[config.mk]
export PLATFORM = asap7
export DESIGN_NAME = simon_seq_engine_flat
export DESIGN_NICKNAME = d
export VERILOG_FILES = /design/src/rtl/simon_seq_engine_if.sv /design/src/rtl/simon_seq_engine.sv /design/src/flat_wrapper.sv
export SDC_FILE = /design/constraint.sdc
export NUM_CORES = 1
export LEC_CHECK = 0
export BUFFER_PORTS_ARGS = -buffer_cell BUFx2_ASAP7_75t_R
export CORE_ASPECT_RATIO = 1.5
export CORE_UTILIZATION = 45
export CORNER = BC
export DETAILED_ROUTE_END_ITERATION = 10
export GPL_ROUTABILITY_DRIVEN = 0
export SLEW_MARGIN = 20
export SYNTH_ARGS = -nofsm -noshare
export SYNTH_HDL_FRONTEND = slang
export SYNTH_SLANG_ARGS = --single-unit
export TNS_END_PERCENT = 1
[constraint.sdc]
# times in ps, capacitances in fF
create_clock -name clk -period 604 [get_ports clk]
set_clock_uncertainty 10 [all_clocks]
set_input_delay 120.8 -clock clk [delete_from_list [all_inputs] [get_ports clk]]
set_output_delay 120.8 -clock clk [all_outputs]
set_load 0.5 [all_outputs]
[src/rtl/simon_seq_engine_if.sv]
// Simon engine front-end/LED bundle.
// master: switch side; slave: engine side.
interface simon_seq_engine_if #(
  parameter int WIDTH = 4,
  parameter int DEPTH = 8
);
  localparam int AW = $clog2(DEPTH);

  logic [WIDTH-1:0] pattern;
  logic             enter;
  logic [WIDTH-1:0] pattern_leds;
  logic [2:0]       mode_leds;
  logic [AW:0]      level;

  modport master (
    output pattern,
    output enter,
    input  pattern_leds,
    input  mode_leds,
    input  level
  );

  modport slave (
    input  pattern,
    input  enter,
    output pattern_leds,
    output mode_leds,
    output level
  );
endinterface

[src/rtl/simon_seq_engine.sv]
// Simon game engine: stores, plays back and checks patterns.
// Ports: clk, rst (sync high), bus (pattern/enter in, leds/level out).
module simon_seq_engine #(
  parameter int WIDTH      = 4,
  parameter int DEPTH      = 8,
  parameter int PLAY_TICKS = 4
) (
  input  logic clk,
  input  logic rst,
  simon_seq_engine_if.slave bus
);
  localparam int AW = $clog2(DEPTH);
  localparam int TW = (PLAY_TICKS > 1) ? $clog2(PLAY_TICKS) : 1;

  localparam logic [AW:0]   N_ONE  = (AW+1)'(1);
  localparam logic [AW:0]   N_MAX  = (AW+1)'(DEPTH);
  localparam logic [AW-1:0] I_ONE  = AW'(1);
  localparam logic [TW-1:0] T_ONE  = TW'(1);
  localparam logic [TW-1:0] T_LAST = TW'(PLAY_TICKS - 1);

  typedef enum logic [2:0] {
    S_INPUT,
    S_PLAY,
    S_REP,
    S_DONE,
    S_WIN
  } state_e;

  state_e          state_q, state_d;
  logic [AW:0]     n_q, n_d;
  logic [AW-1:0]   i_q, i_d;
  logic [TW-1:0]   tick_q, tick_d;
  logic [WIDTH-1:0] mem_q [DEPTH];

  logic             mem_we;
  logic             submit;
  logic             last_step;
  logic             tick_end;
  logic [WIDTH-1:0] cur;

  assign submit    = bus.enter && $onehot(bus.pattern);
  assign last_step = ({1'b0, i_q} == (n_q - N_ONE));
  assign tick_end  = (tick_q == T_LAST);
  assign cur       = mem_q[i_q];

  always_ff @(posedge clk) begin
    if (rst) begin
      state_q <= S_INPUT;
      n_q     <= '0;
      i_q     <= '0;
      tick_q  <= '0;
    end else begin
      state_q <= state_d;
      n_q     <= n_d;
      i_q     <= i_d;
      tick_q  <= tick_d;
    end
  end

  // Sequence memory keeps its contents across reset.
  always_ff @(posedge clk) begin
    if (mem_we) begin
      mem_q[n_q[AW-1:0]] <= bus.pattern;
    end
  end

  always_comb begin
    state_d = state_q;
    n_d     = n_q;
    i_d     = i_q;
    tick_d  = tick_q;
    mem_we  = 1'b0;
    unique case (state_q)
      S_INPUT: begin
        if (submit) begin
          mem_we  = !rst;
          n_d     = n_q + N_ONE;
          i_d     = '0;
          tick_d  = '0;
          state_d = S_PLAY;
        end
      end
      S_PLAY: begin
        tick_d = tick_q + T_ONE;
        if (tick_end) begin
          tick_d = '0;
          if (last_step) begin
            i_d     = '0;
            state_d = S_REP;
          end else begin
            i_d = i_q + I_ONE;
          end
        end
      end
      S_REP: begin
        if (submit) begin
          if (bus.pattern != cur) begin
            i_d     = '0;
            tick_d  = '0;
            state_d = S_DONE;
          end else if (!last_step) begin
            i_d = i_q + I_ONE;
          end else begin
            i_d     = '0;
            state_d = (n_q == N_MAX) ? S_WIN : S_INPUT;
          end
        end
      end
      S_DONE: begin
        // Endless replay of the failed sequence.
        tick_d = tick_q + T_ONE;
        if (tick_end) begin
          tick_d = '0;
          i_d    = last_step ? '0 : i_q + I_ONE;
        end
      end
      S_WIN: begin
        state_d = S_WIN;
      end
      default: begin
        state_d = S_INPUT;
      end
    endcase
  end

  always_comb begin
    bus.pattern_leds = bus.pattern;
    bus.mode_leds    = 3'b001;
    unique case (state_q)
      S_INPUT: begin
        bus.pattern_leds = bus.pattern;
        bus.mode_leds    = 3'b001;
      end
      S_PLAY: begin
        bus.pattern_leds = cur;
        bus.mode_leds    = 3'b010;
      end
      S_REP: begin
        bus.pattern_leds = bus.pattern;
        bus.mode_leds    = 3'b100;
      end
      S_DONE: begin
        bus.pattern_leds = cur;
        bus.mode_leds    = 3'b111;
      end
      S_WIN: begin
        bus.pattern_leds = '1;
        bus.mode_leds    = 3'b101;
      end
      default: begin
        bus.pattern_leds = bus.pattern;
        bus.mode_leds    = 3'b001;
      end
    endcase
  end

  assign bus.level = n_q;

endmodule
[src/flat_wrapper.sv]
// flat-port wrapper written by rule: the top's interface ports become plain ports
module simon_seq_engine_flat 
#(
  parameter int WIDTH      = 4,
  parameter int DEPTH      = 8,
  parameter int PLAY_TICKS = 4
)
  (clk, rst, bus_pattern, bus_enter, bus_pattern_leds, bus_mode_leds, bus_level);
  simon_seq_engine_if #(.WIDTH(WIDTH), .DEPTH(DEPTH)) bus_i ();
  input  logic clk;
  input  logic rst;
  input wire logic [$bits(bus_i.pattern)-1:0] bus_pattern;
  input wire logic [$bits(bus_i.enter)-1:0] bus_enter;
  output wire logic [$bits(bus_i.pattern_leds)-1:0] bus_pattern_leds;
  output wire logic [$bits(bus_i.mode_leds)-1:0] bus_mode_leds;
  output wire logic [$bits(bus_i.level)-1:0] bus_level;
  assign bus_i.pattern = bus_pattern;
  assign bus_i.enter = bus_enter;
  assign bus_pattern_leds = bus_i.pattern_leds;
  assign bus_mode_leds = bus_i.mode_leds;
  assign bus_level = bus_i.level;
  simon_seq_engine #(.WIDTH(WIDTH), .DEPTH(DEPTH), .PLAY_TICKS(PLAY_TICKS)) u_core (.clk(clk), .rst(rst), .bus(bus_i));
endmodule
# Word level (Yosys, flattened, before mapping)
# Memory sizes are Yosys's and may differ from the RTL's. A register that Yosys moved wholly into a read port is not among the register bits.
# Cells that the tools add are included.
[word_totals]
ramBits = 32
elab_cells = 65
register_bits = 12
n_memories = 1
in_bits = 7
[op_classes]
mux = 27
reduce_logical = 9
n_addsub = 7
eq_ne = 16
n_bitwise = 1
[mem_list]
columns = ["name", "words", "word_bits", "read_ports", "rd_clocked_by_memory_dff", "wr", "line_no", "text"]
rows = [
  ["u_core.mem_q", 8, 4, 1, 1, 1, "simon_seq_engine.sv:33", "logic [WIDTH-1:0] mem_q [DEPTH];"],
]
[op_table]
columns = ["operator", "count"]
rows = [
  ["two-way mux 3 bit", 14],
  ["case mux 3 bit (5 select lines)", 1],
  ["inequality test 2 x 1 -> 1 bit, second input constant", 6],
  ["case mux 3 bit (4 select lines)", 1],
  ["case mux 3 bit (3 select lines)", 1],
  ["two-way mux 2 bit", 4],
  ["case mux 4 bit (2 select lines)", 1],
  ["AND reduction 4 bit", 2],
  ["equality test 3 x 1 -> 1 bit, second input constant", 2],
  ["equality test 3 x 2 -> 1 bit, second input constant", 2],
  ["case mux 2 bit (3 select lines)", 1],
  ["AND reduction 6 bit", 1],
  ["adder 1 x 1 -> 2 bit", 2],
  ["adder 4 x 1 -> 4 bit, second input constant", 1],
  ["equality test 3 x 4 -> 1 bit", 1],
  ["equality test 4 bit, second input constant", 1],
  ["two-way mux 1 bit", 4],
  ["inequality test 4 bit", 1],
  ["subtractor 4 x 1 -> 4 bit, second input constant", 1],
  ["adder 3 x 1 -> 3 bit, second input constant", 1],
  ["adder 3 bit", 1],
  ["equality test 3 bit, second input constant", 1],
  ["logical NOT 3 bit", 1],
  ["inequality test 3 x 1 -> 1 bit, second input constant", 1],
  ["8 further kinds", 8],
]

# Logic depth before layout (Yosys ltp)
# Gate-level depths: netlist (run 1).
[logic_depth]
depth_word = 8
ltp_mapped = 9

# Least setup slack after synthesis (run 1)
# OpenSTA, ideal clock, no wires.
[synth_timing]
path_kind = "in2reg"
start = "input port bus_pattern[3]"
end = "memory u_core.mem_q[5][1]"
required_ps = 578.9
arrival_time_ps = 284.8
cell_stages = 8
setup_time_ps = 15.1
slack_ps = 294.1
cell_sequence = "XNOR2x1 -> OR3x1 -> AO31x2 -> OR3x2 -> OR5x1 -> BUFx6f -> NAND2x1 -> OA21x2"
[synth_between]
elab_chain_len = 8
[synth_rtl]
columns = ["element", "line_no", "text"]
rows = [
  ["from (decl)", "flat_wrapper.sv:12", "input wire logic [$bits(bus_i.pattern)-1:0] bus_pattern;"],
  ["adder 1 x 1 -> 2 bit (implied by the code)", "simon_seq_engine.sv:41", "assign submit = bus.enter && $onehot(bus.pattern);"],
  ["adder 3 bit (implied by the code)", "simon_seq_engine.sv:41", ""],
  ["equality test 3 x 1 -> 1 bit", "simon_seq_engine.sv:41", ""],
  ["logical AND 1 bit", "simon_seq_engine.sv:41", ""],
  ["two-way mux 1 bit", "simon_seq_engine.sv:75", "if (submit) begin"],
  ["two-way mux 1 bit", "simon_seq_engine.sv:73", "unique case (state_q)"],
  ["two-way mux 1 bit", "simon_seq_engine.sv:62", "if (mem_we) begin"],
  ["two-way mux 1 bit (implied by the code)", "simon_seq_engine.sv:63", "mem_q[n_q[AW-1:0]] <= bus.pattern;"],
  ["to (decl)", "simon_seq_engine.sv:33", ""],
]
# Every way passes these cells.

==> summary.txt, run 1 <==
Route
  • Antenna Violating Nets Remaining: 0
  • Post-Route WL: 733 um
  • Remaining design rule violation count: 0
  • First drt pass iteration count: 3
  • Total number of vias: 2543
  • DRT iter0 DRCs: 21
  • Post-DR vias/cell: 6.69
  • Avg WL per Cell: 1.93 um

Power
  • Total leakage power: 27.1 nW
  • VDD IR-drop max: 2.39 mV
  • Power per cell area: 7470 mW/mm^2

Placed design
  • Buffers on Ports: 17
  • Cell total after placement: 372
  • Post-DP HPWL: 534 um

Timing
  • Final Hold Fails: 0
  • Slew @ Worst Pin: 131 ps
  • Final worst path period need: 405 ps
  • Final Max Slew Viols: 0
  • Ratio of final minimum period to clock period: 67.0%
  • Final setup violation count: 0
  • Max-slew headroom at the worst pin: 59.1%
  • Total negative setup slack: 0 ps
  • Max Fclk: 2470 MHz
  • Unrepaired setup endpoints after global routing: false

Floorplan
  • Vertical extent of the die: 13.4 um
  • IO Count: 18
  • Area inside the core boundary: 83.1 um^2
  • Area of the die: 128 um^2
  • Starting density of the core: 46.7%
  • Horizontal die dimension: 9.58 um
  • FP Rows: 41

Setup path
  • CP peak stage delay: 87 ps
  • Data required time at the worst endpoint: 473 ps
  • Arrival time at the worst endpoint: 274 ps
  • Crit path max-delay cell type: DFFHQNx1
  • Category of the critical setup timing path: reg -> out
  • Sort of element at the end of the critical path: output pin
  • CP Cell Sequence: INVx4 > AO211x2 > OA211x2 > NOR2x1 > AO21x1 > BUFx2
  • Minimum setup slack among reg-to-reg paths: 302 ps
  • Maximum fanout along the worst path: 17
  • Logic depth of the worst register-to-register path: 7
  • Critical Path Source Type: flip-flop

Worst hold path
  • Hold WC Path Type: reg -> reg
  • End of the worst hold path: u_core.mem_q[2][2]
  • Depth of the worst hold-timing path: 2
  • Launch instance of the worst min-delay path: u_core.mem_q[2][2]

CTS
  • TritonCTS Buffers: 5
  • TritonCTS Sinks: 47
  • Clock transition time at the flip-flop clock pins of the worst setup and hold paths: 22 ps
  • Post-CTS setup buffers: 0
  • Number of gates given a new drive strength after cts: 0
  • Clock Tree Buf Depth: 2
  • Hold buffer count at CTS: 0
  • Insertion delay of the later-clocked pin in the worst-skew pair: 44 ps
  • Depth of the CTS H-tree: 2
  • CTS Root Cell: BUFx4
  • Clock tree from TritonCTS: built

Synthesis
  • Syn_area_per_cell: 0.131 um^2
  • Syn Inst Count: 296
  • Warnings, synthesis: 1
  • Total standard cell area after synthesis: 38.8 um^2
  • Synth area leader: DFFHQNx1
  • Flop and latch count out of synthesis: 47
  • Largest cells by area after synthesis: DFFHQNx1 (35%), NAND2x1 (12%), OA21x2 (8.4%), OR3x1 (4.3%), AND2x2 (4.1%)
  • Post-synthesis sequential area ratio: 35.3%
  • Number of distinct library cell variants in the gate-level netlist after synthesis: 39
  • Net count of the mapped netlist: 303
  • Proportion of synthesized flip-flops having asynchronous set or reset: 0%
  • Most instantiated flip-flop cell in the synthesis netlist: DFFHQNx1
  • Area share of the leading cell type in the synthesized netlist: 35.3%

Cells and area
  • FILL cells: 465
  • Multi-input gate area in the final layout: 21.8 um^2
  • Count of nets after finishing: 304
  • Area growth, synth to finish: 7.14%
  • Diodes inserted: 0
  • Commonest cells after routing, fill and taps aside: NAND2x1 (51), DFFHQNx1 (47), OA21x2 (32), OR3x1 (19), AND2x2 (18)
  • Leading cell type in the layout, fill and taps excluded: NAND2x1
  • Reg area: 13.7 um^2
  • Share of post-route cells with drive strength above 1: 35.6%
  • Count of non-filler cells in the finished layout: 380

GRT
  • Aggregate global-route resource usage: 7.29%
  • Via count of the first global-routing pass: 2395
  • Global-route wire length before repair: 1160 um
  • Global route total overflow: 0
  • Pin count of the biggest net entering global routing: 18

Job
  • Maximum Capacitance Violations: 0

Status
  • Status: completed
-- cells by family after synthesis --
| logic type | share of synthesized area [%] |
|---|---|
| AO/OA/AOI/OAI | 23.5 |
| XOR/XNOR | 2.93 |
| buffers and inverters | 8.42 |
| flip-flops | 35.3 |
| AND/OR/NAND/NOR | 29.8 |
-- cell usage after synthesis, types with 5 or more instances --
library cell and number:
DFFHQNx1 47, OR3x1 19, OR4x1 6, INVx1 14, AND2x2 18, AND3x1 5, NOR2x1 10, BUFx3 6
NAND2x1 51, OA21x2 32, BUFx2 10, OA211x2 9, OAI21x1 8, AO21x1 13
-- worst max-delay path: cells and delay by family (launching register included) --
kind	cells	cell delay [ps]
simple gates	1	12
buf+inv	2	52
compound gates	3	73
flops	1	86
-- power by group --
part | switching (mW) | internal (mW) | total, mW
Clock | 0.0422 | 0.0749 | 0.117
Combinational | 0.0261 | 0.0301 | 0.0562
Sequential | 0.00761 | 0.130 | 0.137
Total | 0.0759 | 0.235 | 0.311
-- registers in the layout, summed over array words and instances, names as in the netlist, named ones only --
name and cells:
u_core.tick_q 2, u_core.bus.level 4, u_core.i_q 3, u_core.mem_q 32
u_core.state_q 3
-- cell type report --
cell class | count | area share [%]
inverters | 16 | 1.89
well taps | 82 | 5.75
clock buffers | 8 | 3.89
multi-input cells | 210 | 52.5
flip-flops and latches | 47 | 33.0
repair buffers | 17 | 2.98
-- through the flow --
stage,worst slack [ps],total power [mW],cell area (um^2),util (%),hold WS [ps]
after global placement,242,0.198,39.9,48.1,34.8
after global routing,189,0.318,41.6,50.0,36.5
after CTS,200,0.311,41.6,50.0,35.3
after floorplan,294,0.191,38.8,-,33.4
final,199,0.311,41.6,50.0,35.0
after detailed placement,241,0.198,39.9,48.1,35.0
-- worst max path at each step --
stage | end | slack [ps] | start
4_1_cts | bus_pattern_leds[0] | 200 | flip-flop
6_report | bus_pattern_leds[0] | 199 | flip-flop
5_1_grt | bus_pattern_leds[3] | 189 | flip-flop
2_1_floorplan | u_core.mem_q[5][1] | 294 | bus_pattern[3]
3_3_place_gp | u_core.mem_q[6][3] | 242 | bus_pattern[3]
3_5_place_dp | u_core.mem_q[6][3] | 241 | bus_pattern[3]
-- layer usage --
layer	share of wire [%]	wire length [um]	global-route usage, %	up-vias
M7	0	0	0	-
M1	-	-	-	1024
M4	3.3	24	1.77	28
M5	4.1	30	2.67	0
M2	37	274	14.0	1421
M3	55	403	16.6	70
M6	0	0	0	0
Power figures use the tool's default switching activity.
==> run 2, diff against run 1 <==
--- a/config.mk
+++ b/config.mk
@@ -11,6 +11,7 @@
 export CORNER = BC
 export DETAILED_ROUTE_END_ITERATION = 10
 export GPL_ROUTABILITY_DRIVEN = 0
+export PLACE_DENSITY = 0.66
 export SLEW_MARGIN = 20
 export SYNTH_ARGS = -nofsm -noshare
 export SYNTH_HDL_FRONTEND = slang
==> constraint.sdc (replaced) <==
# times in ps, capacitances in fF
create_clock -name clk -period 330 [get_ports clk]
set_clock_uncertainty 10 [all_clocks]
set_input_delay 66 -clock clk [delete_from_list [all_inputs] [get_ports clk]]
set_output_delay 66 -clock clk [all_outputs]
set_load 0.5 [all_outputs]
==> run 2 against run 1 <==
Against the previous run: sequential cell count is the same; via count grew 0.59%; global-route usage shrank 0.10 points.
==> summary.txt, run 2 (synthesis gave the netlist of run 1 again) <==
Status
  • Status: completed (unchanged)

Floorplan
  • Area inside the core boundary: 83.1 um^2 (unchanged)
  • IO Count: 18 (unchanged)
  • Area of the die: 128 um^2 (unchanged)
  • Vertical extent of the die: 13.4 um (unchanged)
  • Starting density of the core: 46.7% (unchanged)
  • Horizontal die dimension: 9.58 um (unchanged)
  • FP Rows: 41 (unchanged)

Placed design
  • Cell total after placement: 378 (was 372)
  • Placed cell area: 40.5 um^2 (was 39.9 um^2)
  • Buffers on Ports: 17 (unchanged)
  • Worst slack at placement: 33.5 ps (was 241 ps)
  • Post-DP HPWL: 551 um (was 534 um)

Route
  • Avg WL per Cell: 1.87 um (was 1.93 um)
  • M4 wire length: 38 um (was 24 um)
  • Antenna Violating Nets Remaining: 0 (unchanged)
  • First drt pass iteration count: 2 (was 3)
  • DRT iter0 DRCs: 39 (was 21)
  • M3 layer wire length in the routed design: 398 um (was 403 um)
  • Wire length the detailed router placed on M2: 266 um (was 274 um)
  • Post-DR vias/cell: 6.63 (was 6.69)
  • Post-Route WL: 721 um (was 733 um)
  • Remaining design rule violation count: 0 (unchanged)
  • Total number of vias: 2558 (was 2543)

Timing
  • Slew @ Worst Pin: 68.8 ps (was 131 ps)
  • Max-slew headroom at the worst pin: 78.5% (was 59.1%)
  • Final Max Slew Viols: 0 (unchanged)
  • Final worst path period need: 315 ps
  • Ratio of final minimum period to clock period: 95.6%
  • Max Fclk: 3170 MHz
  • Unrepaired setup endpoints after global routing: false (unchanged)
  • Total negative setup slack: 0 ps (unchanged)
  • Final Hold Fails: 0 (unchanged)
  • Final setup violation count: 0 (unchanged)
  • Final Worst Setup Slack: 14.6 ps (was 199 ps)

GRT
  • Global route total overflow: 0 (unchanged)
  • Via count of the first global-routing pass: 2358 (was 2395)
  • Pin count of the biggest net entering global routing: 17 (was 18)
  • Aggregate global-route resource usage: 7.19% (was 7.29%)
  • Global-route wire length before repair: 1150 um (was 1160 um)

Power
  • Fraction of power spent switching nets: 27.3% (was 24.4%)
  • VDD IR-drop max: 3.23 mV (was 2.39 mV)
  • Fraction of power consumed by sequential logic: 50.5% (was 44.2%)
  • Power share of the clock group: 28.0% (was 37.7%)
  • Net switching power: 0.135 mW (was 0.0759 mW)
  • Total leakage power: 26.9 nW (was 27.1 nW)
  • Combinational share of power: 21.5% (was 18.1%)
  • Int Power: 0.360 mW (was 0.235 mW)
  • Power per cell area: 12000 mW/mm^2 (was 7470 mW/mm^2)

Setup path
  • Data required time at the worst endpoint: 254 ps (was 473 ps)
  • Largest delay contributor family on the critical path: flip-flops (unchanged)
  • Maximum fanout along the worst path: 10 (was 17)
  • Destination of the worst register-to-register timing path: u_core.tick_q[0]
  • CP peak stage delay: 60 ps (was 87 ps)
  • Category of the critical setup timing path: reg -> out (unchanged)
  • Sort of element at the end of the critical path: output pin (unchanged)
  • Arrival time at the worst endpoint: 239 ps (was 274 ps)
  • CP most frequent cell: AO21x1
  • Critical Path Source Type: flip-flop (unchanged)
  • Count of buffer and inverter cells on the critical path: 2 (unchanged)
  • Crit path max-delay cell type: DFFHQNx1 (unchanged)
  • Logic depth of the worst register-to-register path: 8 (was 7)
  • CP Cell Sequence: BUFx3 > AND2x4 > AO21x1 > OA211x2 > NOR2x1 > AO21x1 > BUFx2 (was INVx4 > AO211x2 > OA211x2 > NOR2x1 > AO21x1 > BUFx2)
  • Minimum setup slack among reg-to-reg paths: 61 ps (was 302 ps)

CTS
  • Hold buffer count at CTS: 0 (unchanged)
  • TritonCTS Buffers: 5 (unchanged)
  • Insertion delay of the later-clocked pin in the worst-skew pair: 45 ps (was 44 ps)
  • Number of gates given a new drive strength after cts: 0 (unchanged)
  • CTS Root Cell: BUFx4 (unchanged)
  • Clock tree from TritonCTS: built (unchanged)
  • Clock Tree Buf Depth: 2 (unchanged)
  • Clock transition time at the flip-flop clock pins of the worst setup and hold paths: 22 ps (about the same)
  • Depth of the CTS H-tree: 2 (unchanged)
  • TritonCTS Sinks: 47 (unchanged)
  • Post-CTS setup buffers: 0 (unchanged)

Worst hold path
  • Hold WC Path Type: in -> reg (was reg -> reg)
  • Depth of the worst hold-timing path: 2 (unchanged)
  • Launch instance of the worst min-delay path: rst (was u_core.mem_q[2][2])
  • End of the worst hold path: u_core.state_q[0] (was u_core.mem_q[2][2])

Cells and area
  • Leading cell type in the layout, fill and taps excluded: NAND2x1 (unchanged)
  • Max FFs per register: 32 (unchanged)
  • Final core utilization: 49.8% (was 50.0%)
  • Area growth, synth to finish: 6.73% (was 7.14%)
  • Commonest cells after routing, fill and taps aside: NAND2x1 (51), DFFHQNx1 (47), OA21x2 (32), OR3x1 (19), AND2x2 (18) (unchanged)
  • Diodes inserted: 0 (unchanged)
  • FILL cells: 453 (was 465)
  • Final std cell area, no fill: 41.4 um^2 (was 41.6 um^2)
  • Count of non-filler cells in the finished layout: 386 (was 380)
  • Share of post-route cells with drive strength above 1: 36.8% (was 35.6%)
  • Count of nets after finishing: 310 (was 304)

Job
  • Maximum Capacitance Violations: 0 (unchanged)
## run 2: cell count changes in the layout (fill, tap and decap cells not counted), sizes merged
cell  delta
INV      +1
BUF      +5
## run 2: worst max path at each step
stage,to,depth (start not counted)
3_3_place_gp,u_core.mem_q[6][1],8
3_5_place_dp,u_core.mem_q[5][3],8
2_1_floorplan,u_core.mem_q[5][1],8
5_1_grt,bus_pattern_leds[0],7
4_1_cts,bus_pattern_leds[2],7
6_report,bus_pattern_leds[2],7
## run 2: routing by layer
layer	global-route usage (%)	up-vias	part of all wire, %
M1	-	1036	-
M2	14.5	1412	37
M3	16.2	93	55
M4	2.00	17	5.3
M5	1.95	0	2.5
M6	0	0	0
M7	0	-	0
## run 2: cell type report
class	instances	area, um^2	share of cell area [%]
multi-input combinational	210	21.8	52.7
inverter	16	0.787	1.90
clock inverter	1	0.0729	0.176
timing repair buffer	23	1.76	4.26
clock buffer	7	0.860	2.08
tap	82	2.39	5.78
sequential	47	13.7	33.1
## run 2: power by group through the flow
stage / Clock, mW / Sequential [mW] / Combinational [mW]
2_1_floorplan: 0 / 0.257 / 0.0921
5_1_grt: 0.146 / 0.251 / 0.111
3_3_place_gp: 0 / 0.259 / 0.106
4_1_cts: 0.140 / 0.250 / 0.107
6_report: 0.138 / 0.250 / 0.107
3_5_place_dp: 0 / 0.259 / 0.106
## run 2: per-stage QoR
stage                     total power, mW  hold slack, ps
after floorplan                     0.349            33.4
after global placement              0.365            34.8
after detailed placement            0.365            34.5
after CTS                           0.497            28.3
after global routing                0.508            27.7
final                               0.495            28.3
==> run 3, diff against run 2 <==
--- a/config.mk
+++ b/config.mk
@@ -5,6 +5,7 @@
 export SDC_FILE = /design/constraint.sdc
 export NUM_CORES = 1
 export LEC_CHECK = 0
+export ABC_AREA = 1
 export BUFFER_PORTS_ARGS = -buffer_cell BUFx2_ASAP7_75t_R
 export CORE_ASPECT_RATIO = 1.5
 export CORE_UTILIZATION = 45
==> run 3 against run 2 <==
Against the previous run: total power grew 41%; cell area grew 22%; non-clock buffer count grew 1; sequential cell count is the same; critical path depth grew 1; sequential power grew 14%; hold slack lost 2.1 ps; highest routed layer unchanged; die area grew 18%; synthesized cell count grew 30%; sequential share of layout area shrank 5.9 points.
==> summary.txt, run 3 <==
Synthesis
  • Syn_area_per_cell: 0.123 um^2 (was 0.131 um^2)
  • Number of distinct library cell variants in the gate-level netlist after synthesis: 36 (was 39)
  • Most used standard cells in the synthesized netlist: NOR2x1 (63), DFFHQNx1 (47), INVx1 (41) (was NAND2x1 (51), DFFHQNx1 (47), OA21x2 (32))
  • Proportion of synthesized flip-flops having asynchronous set or reset: 0% (unchanged)
  • Most common cell in the netlist: NOR2x1 (was NAND2x1)
  • Syn Inst Count: 386 (was 296)
  • Most instantiated flip-flop cell in the synthesis netlist: DFFHQNx1 (unchanged)
  • Post-synthesis sequential area ratio: 28.9% (was 35.3%)
  • Flop and latch count out of synthesis: 47 (unchanged)
  • Largest cells by area after synthesis: DFFHQNx1 (29%), NOR2x1 (12%), OAI21x1 (9.3%), AOI21x1 (8.6%), NAND2x1 (7.4%) (was DFFHQNx1 (35%), NAND2x1 (12%), OA21x2 (8.4%), OR3x1 (4.3%), AND2x2 (4.1%))
  • Area share of the leading cell type in the synthesized netlist: 28.9% (was 35.3%)
  • Synth area leader: DFFHQNx1 (unchanged)
  • Warnings, synthesis: 1 (unchanged)
  • Total standard cell area after synthesis: 47.5 um^2 (was 38.8 um^2)
  • Net count of the mapped netlist: 393 (was 303)

Floorplan
  • Starting density of the core: 46.0% (was 46.7%)
  • IO Count: 18 (unchanged)
  • Area of the die: 151 um^2 (was 128 um^2)
  • Area inside the core boundary: 103 um^2 (was 83.1 um^2)
  • FP Rows: 46 (was 41)
  • Horizontal die dimension: 10.4 um (was 9.58 um)
  • Vertical extent of the die: 14.6 um (was 13.4 um)

Route
  • First drt pass iteration count: 3 (was 2)
  • DRT iter0 DRCs: 35 (was 39)
  • Post-Route WL: 831 um (was 721 um)
  • Avg WL per Cell: 1.70 um (was 1.87 um)
  • Post-DR vias/cell: 6.14 (was 6.63)
  • Total number of vias: 3010 (was 2558)
  • Antenna Violating Nets Remaining: 0 (unchanged)
  • Remaining design rule violation count: 0 (unchanged)

Timing
  • Ratio of final minimum period to clock period: 94.4% (was 95.6%)
  • Final worst path period need: 312 ps (was 315 ps)
  • Max Fclk: 3210 MHz (was 3170 MHz)
  • Slew @ Worst Pin: 89.0 ps (was 68.8 ps)
  • Final Max Slew Viols: 0 (unchanged)
  • Unrepaired setup endpoints after global routing: false (unchanged)
  • Total negative setup slack: 0 ps (unchanged)
  • Final setup violation count: 0 (unchanged)
  • Final Hold Fails: 0 (unchanged)
  • Worst hold margin: 26.2 ps (was 28.3 ps)
  • Max-slew headroom at the worst pin: 72.2% (was 78.5%)

Cells and area
  • Leading cell type in the layout, fill and taps excluded: NOR2x1 (was NAND2x1)
  • Diodes inserted: 0 (unchanged)
  • FILL cells: 544 (was 453)
  • Max FFs per register: 32 (unchanged)
  • Commonest cells after routing, fill and taps aside: NOR2x1 (63), DFFHQNx1 (47), INVx1 (41), NAND2x1 (40), OAI21x1 (38) (was NAND2x1 (51), DFFHQNx1 (47), OA21x2 (32), OR3x1 (19), AND2x2 (18))
  • Area growth, synth to finish: 6.05% (was 6.73%)
  • Count of nets after finishing: 404 (was 310)
  • Share of post-route cells with drive strength above 1: 22.1% (was 36.8%)

Setup path
  • Maximum fanout along the worst path: 9 (was 10)
  • Arrival time at the worst endpoint: 236 ps (was 239 ps)
  • Data required time at the worst endpoint: 254 ps (about the same)
  • Sort of element at the end of the critical path: output pin (unchanged)
  • Category of the critical setup timing path: reg -> out (unchanged)
  • Critical Path Source Type: flip-flop (unchanged)
  • Logic depth of the worst register-to-register path: 12 (was 8)

Worst hold path
  • Depth of the worst hold-timing path: 1 (was 2)
  • Hold WC Path Type: reg -> reg (was in -> reg)

Status
  • Status: completed (unchanged)

Power
  • Power per cell area: 13900 mW/mm^2 (was 12000 mW/mm^2)
  • Total leakage power: 31.9 nW (was 26.9 nW)
  • VDD IR-drop max: 3.53 mV (was 3.23 mV)

GRT
  • Via count of the first global-routing pass: 2915 (was 2358)
  • Global route total overflow: 0 (unchanged)
  • Pin count of the biggest net entering global routing: 25 (was 17)
  • Aggregate global-route resource usage: 7.17% (was 7.19%)
  • Global-route wire length before repair: 1380 um (was 1150 um)

CTS
  • TritonCTS Sinks: 47 (unchanged)
  • Post-CTS setup buffers: 0 (unchanged)
  • Insertion delay of the later-clocked pin in the worst-skew pair: 45 ps (about the same)
  • Clock transition time at the flip-flop clock pins of the worst setup and hold paths: 23 ps (was 22 ps)
  • Number of gates given a new drive strength after cts: 0 (unchanged)
  • Clock tree from TritonCTS: built (unchanged)
  • Hold buffer count at CTS: 0 (unchanged)
  • Clock Tree Buf Depth: 2 (unchanged)
  • CTS Root Cell: BUFx4 (unchanged)
  • TritonCTS Buffers: 5 (unchanged)
  • Depth of the CTS H-tree: 2 (unchanged)

Job
  • Maximum Capacitance Violations: 0 (unchanged)

Placed design
  • Buffers on Ports: 17 (unchanged)
  • Post-DP HPWL: 664 um (was 551 um)
## run 3: power by group
part / internal [mW] / switching, mW
Combinational: 0.115 / 0.156
Clock: 0.0626 / 0.0790
Sequential: 0.258 / 0.0275
Total: 0.435 / 0.262
## run 3: critical path: stages (launching register included)
cell and delay (ps):
DFFHQNx1 73, INVx4 24, OAI21x1 13, NOR2x1 15, INVx1 10, NAND2x1 16, NAND2x1 10, AOI22x1 12
BUFx2 15
## run 3: path summary, 6_finish.rpt
path,start,end,slack (ps)
worst min register to register,u_core.mem_q[2][0],u_core.mem_q[2][0],26
worst max register to register,flip-flop,u_core.state_q[1],57
worst min-delay path,u_core.mem_q[2][0],u_core.mem_q[2][0],26
worst max-delay path,flip-flop,bus_pattern_leds[0],18
## run 3: kinds of logic after synthesis
family | share of synthesized area (%)
AND/OR/NAND/NOR | 31.9
AO/OA/AOI/OAI | 25.2
XOR/XNOR | 2.73
buffers and inverters | 11.2
flip-flops | 28.9
## run 3: cell type report
cell class,count,area (um^2),share of cell area (%)
Clock buffer,6,0.744,1.48
Clock inverter,2,0.423,0.840
Inverter,51,2.51,4.98
Multi-Input combinational cell,268,28.4,56.5
Sequential cell,47,13.7,27.2
Tap cell,92,2.68,5.33
Timing Repair Buffer,24,1.85,3.68
## run 3: through the flow
step / total power, mW / instances / setup WS (ps) / instance area (um^2) / utilization (%)
after detailed placement: 0.566 / 482 / 41.8 / 49.2 / 47.6
final: 0.697 / 490 / 18.3 / 50.3 / 48.7
after global placement: 0.564 / 482 / 43.9 / 49.2 / 47.6
after CTS: 0.702 / 490 / 16.6 / 50.3 / 48.7
after global routing: 0.721 / 490 / 6.52 / 50.3 / 48.7
after floorplan: 0.545 / 386 / 80.5 / 47.5 / -
## run 3: metal layers
metal,global-route usage [%],wire length (um)
M6,0,0
M3,17.3,490
M5,1.92,18
M2,13.4,293
M7,0,0
M4,1.51,28
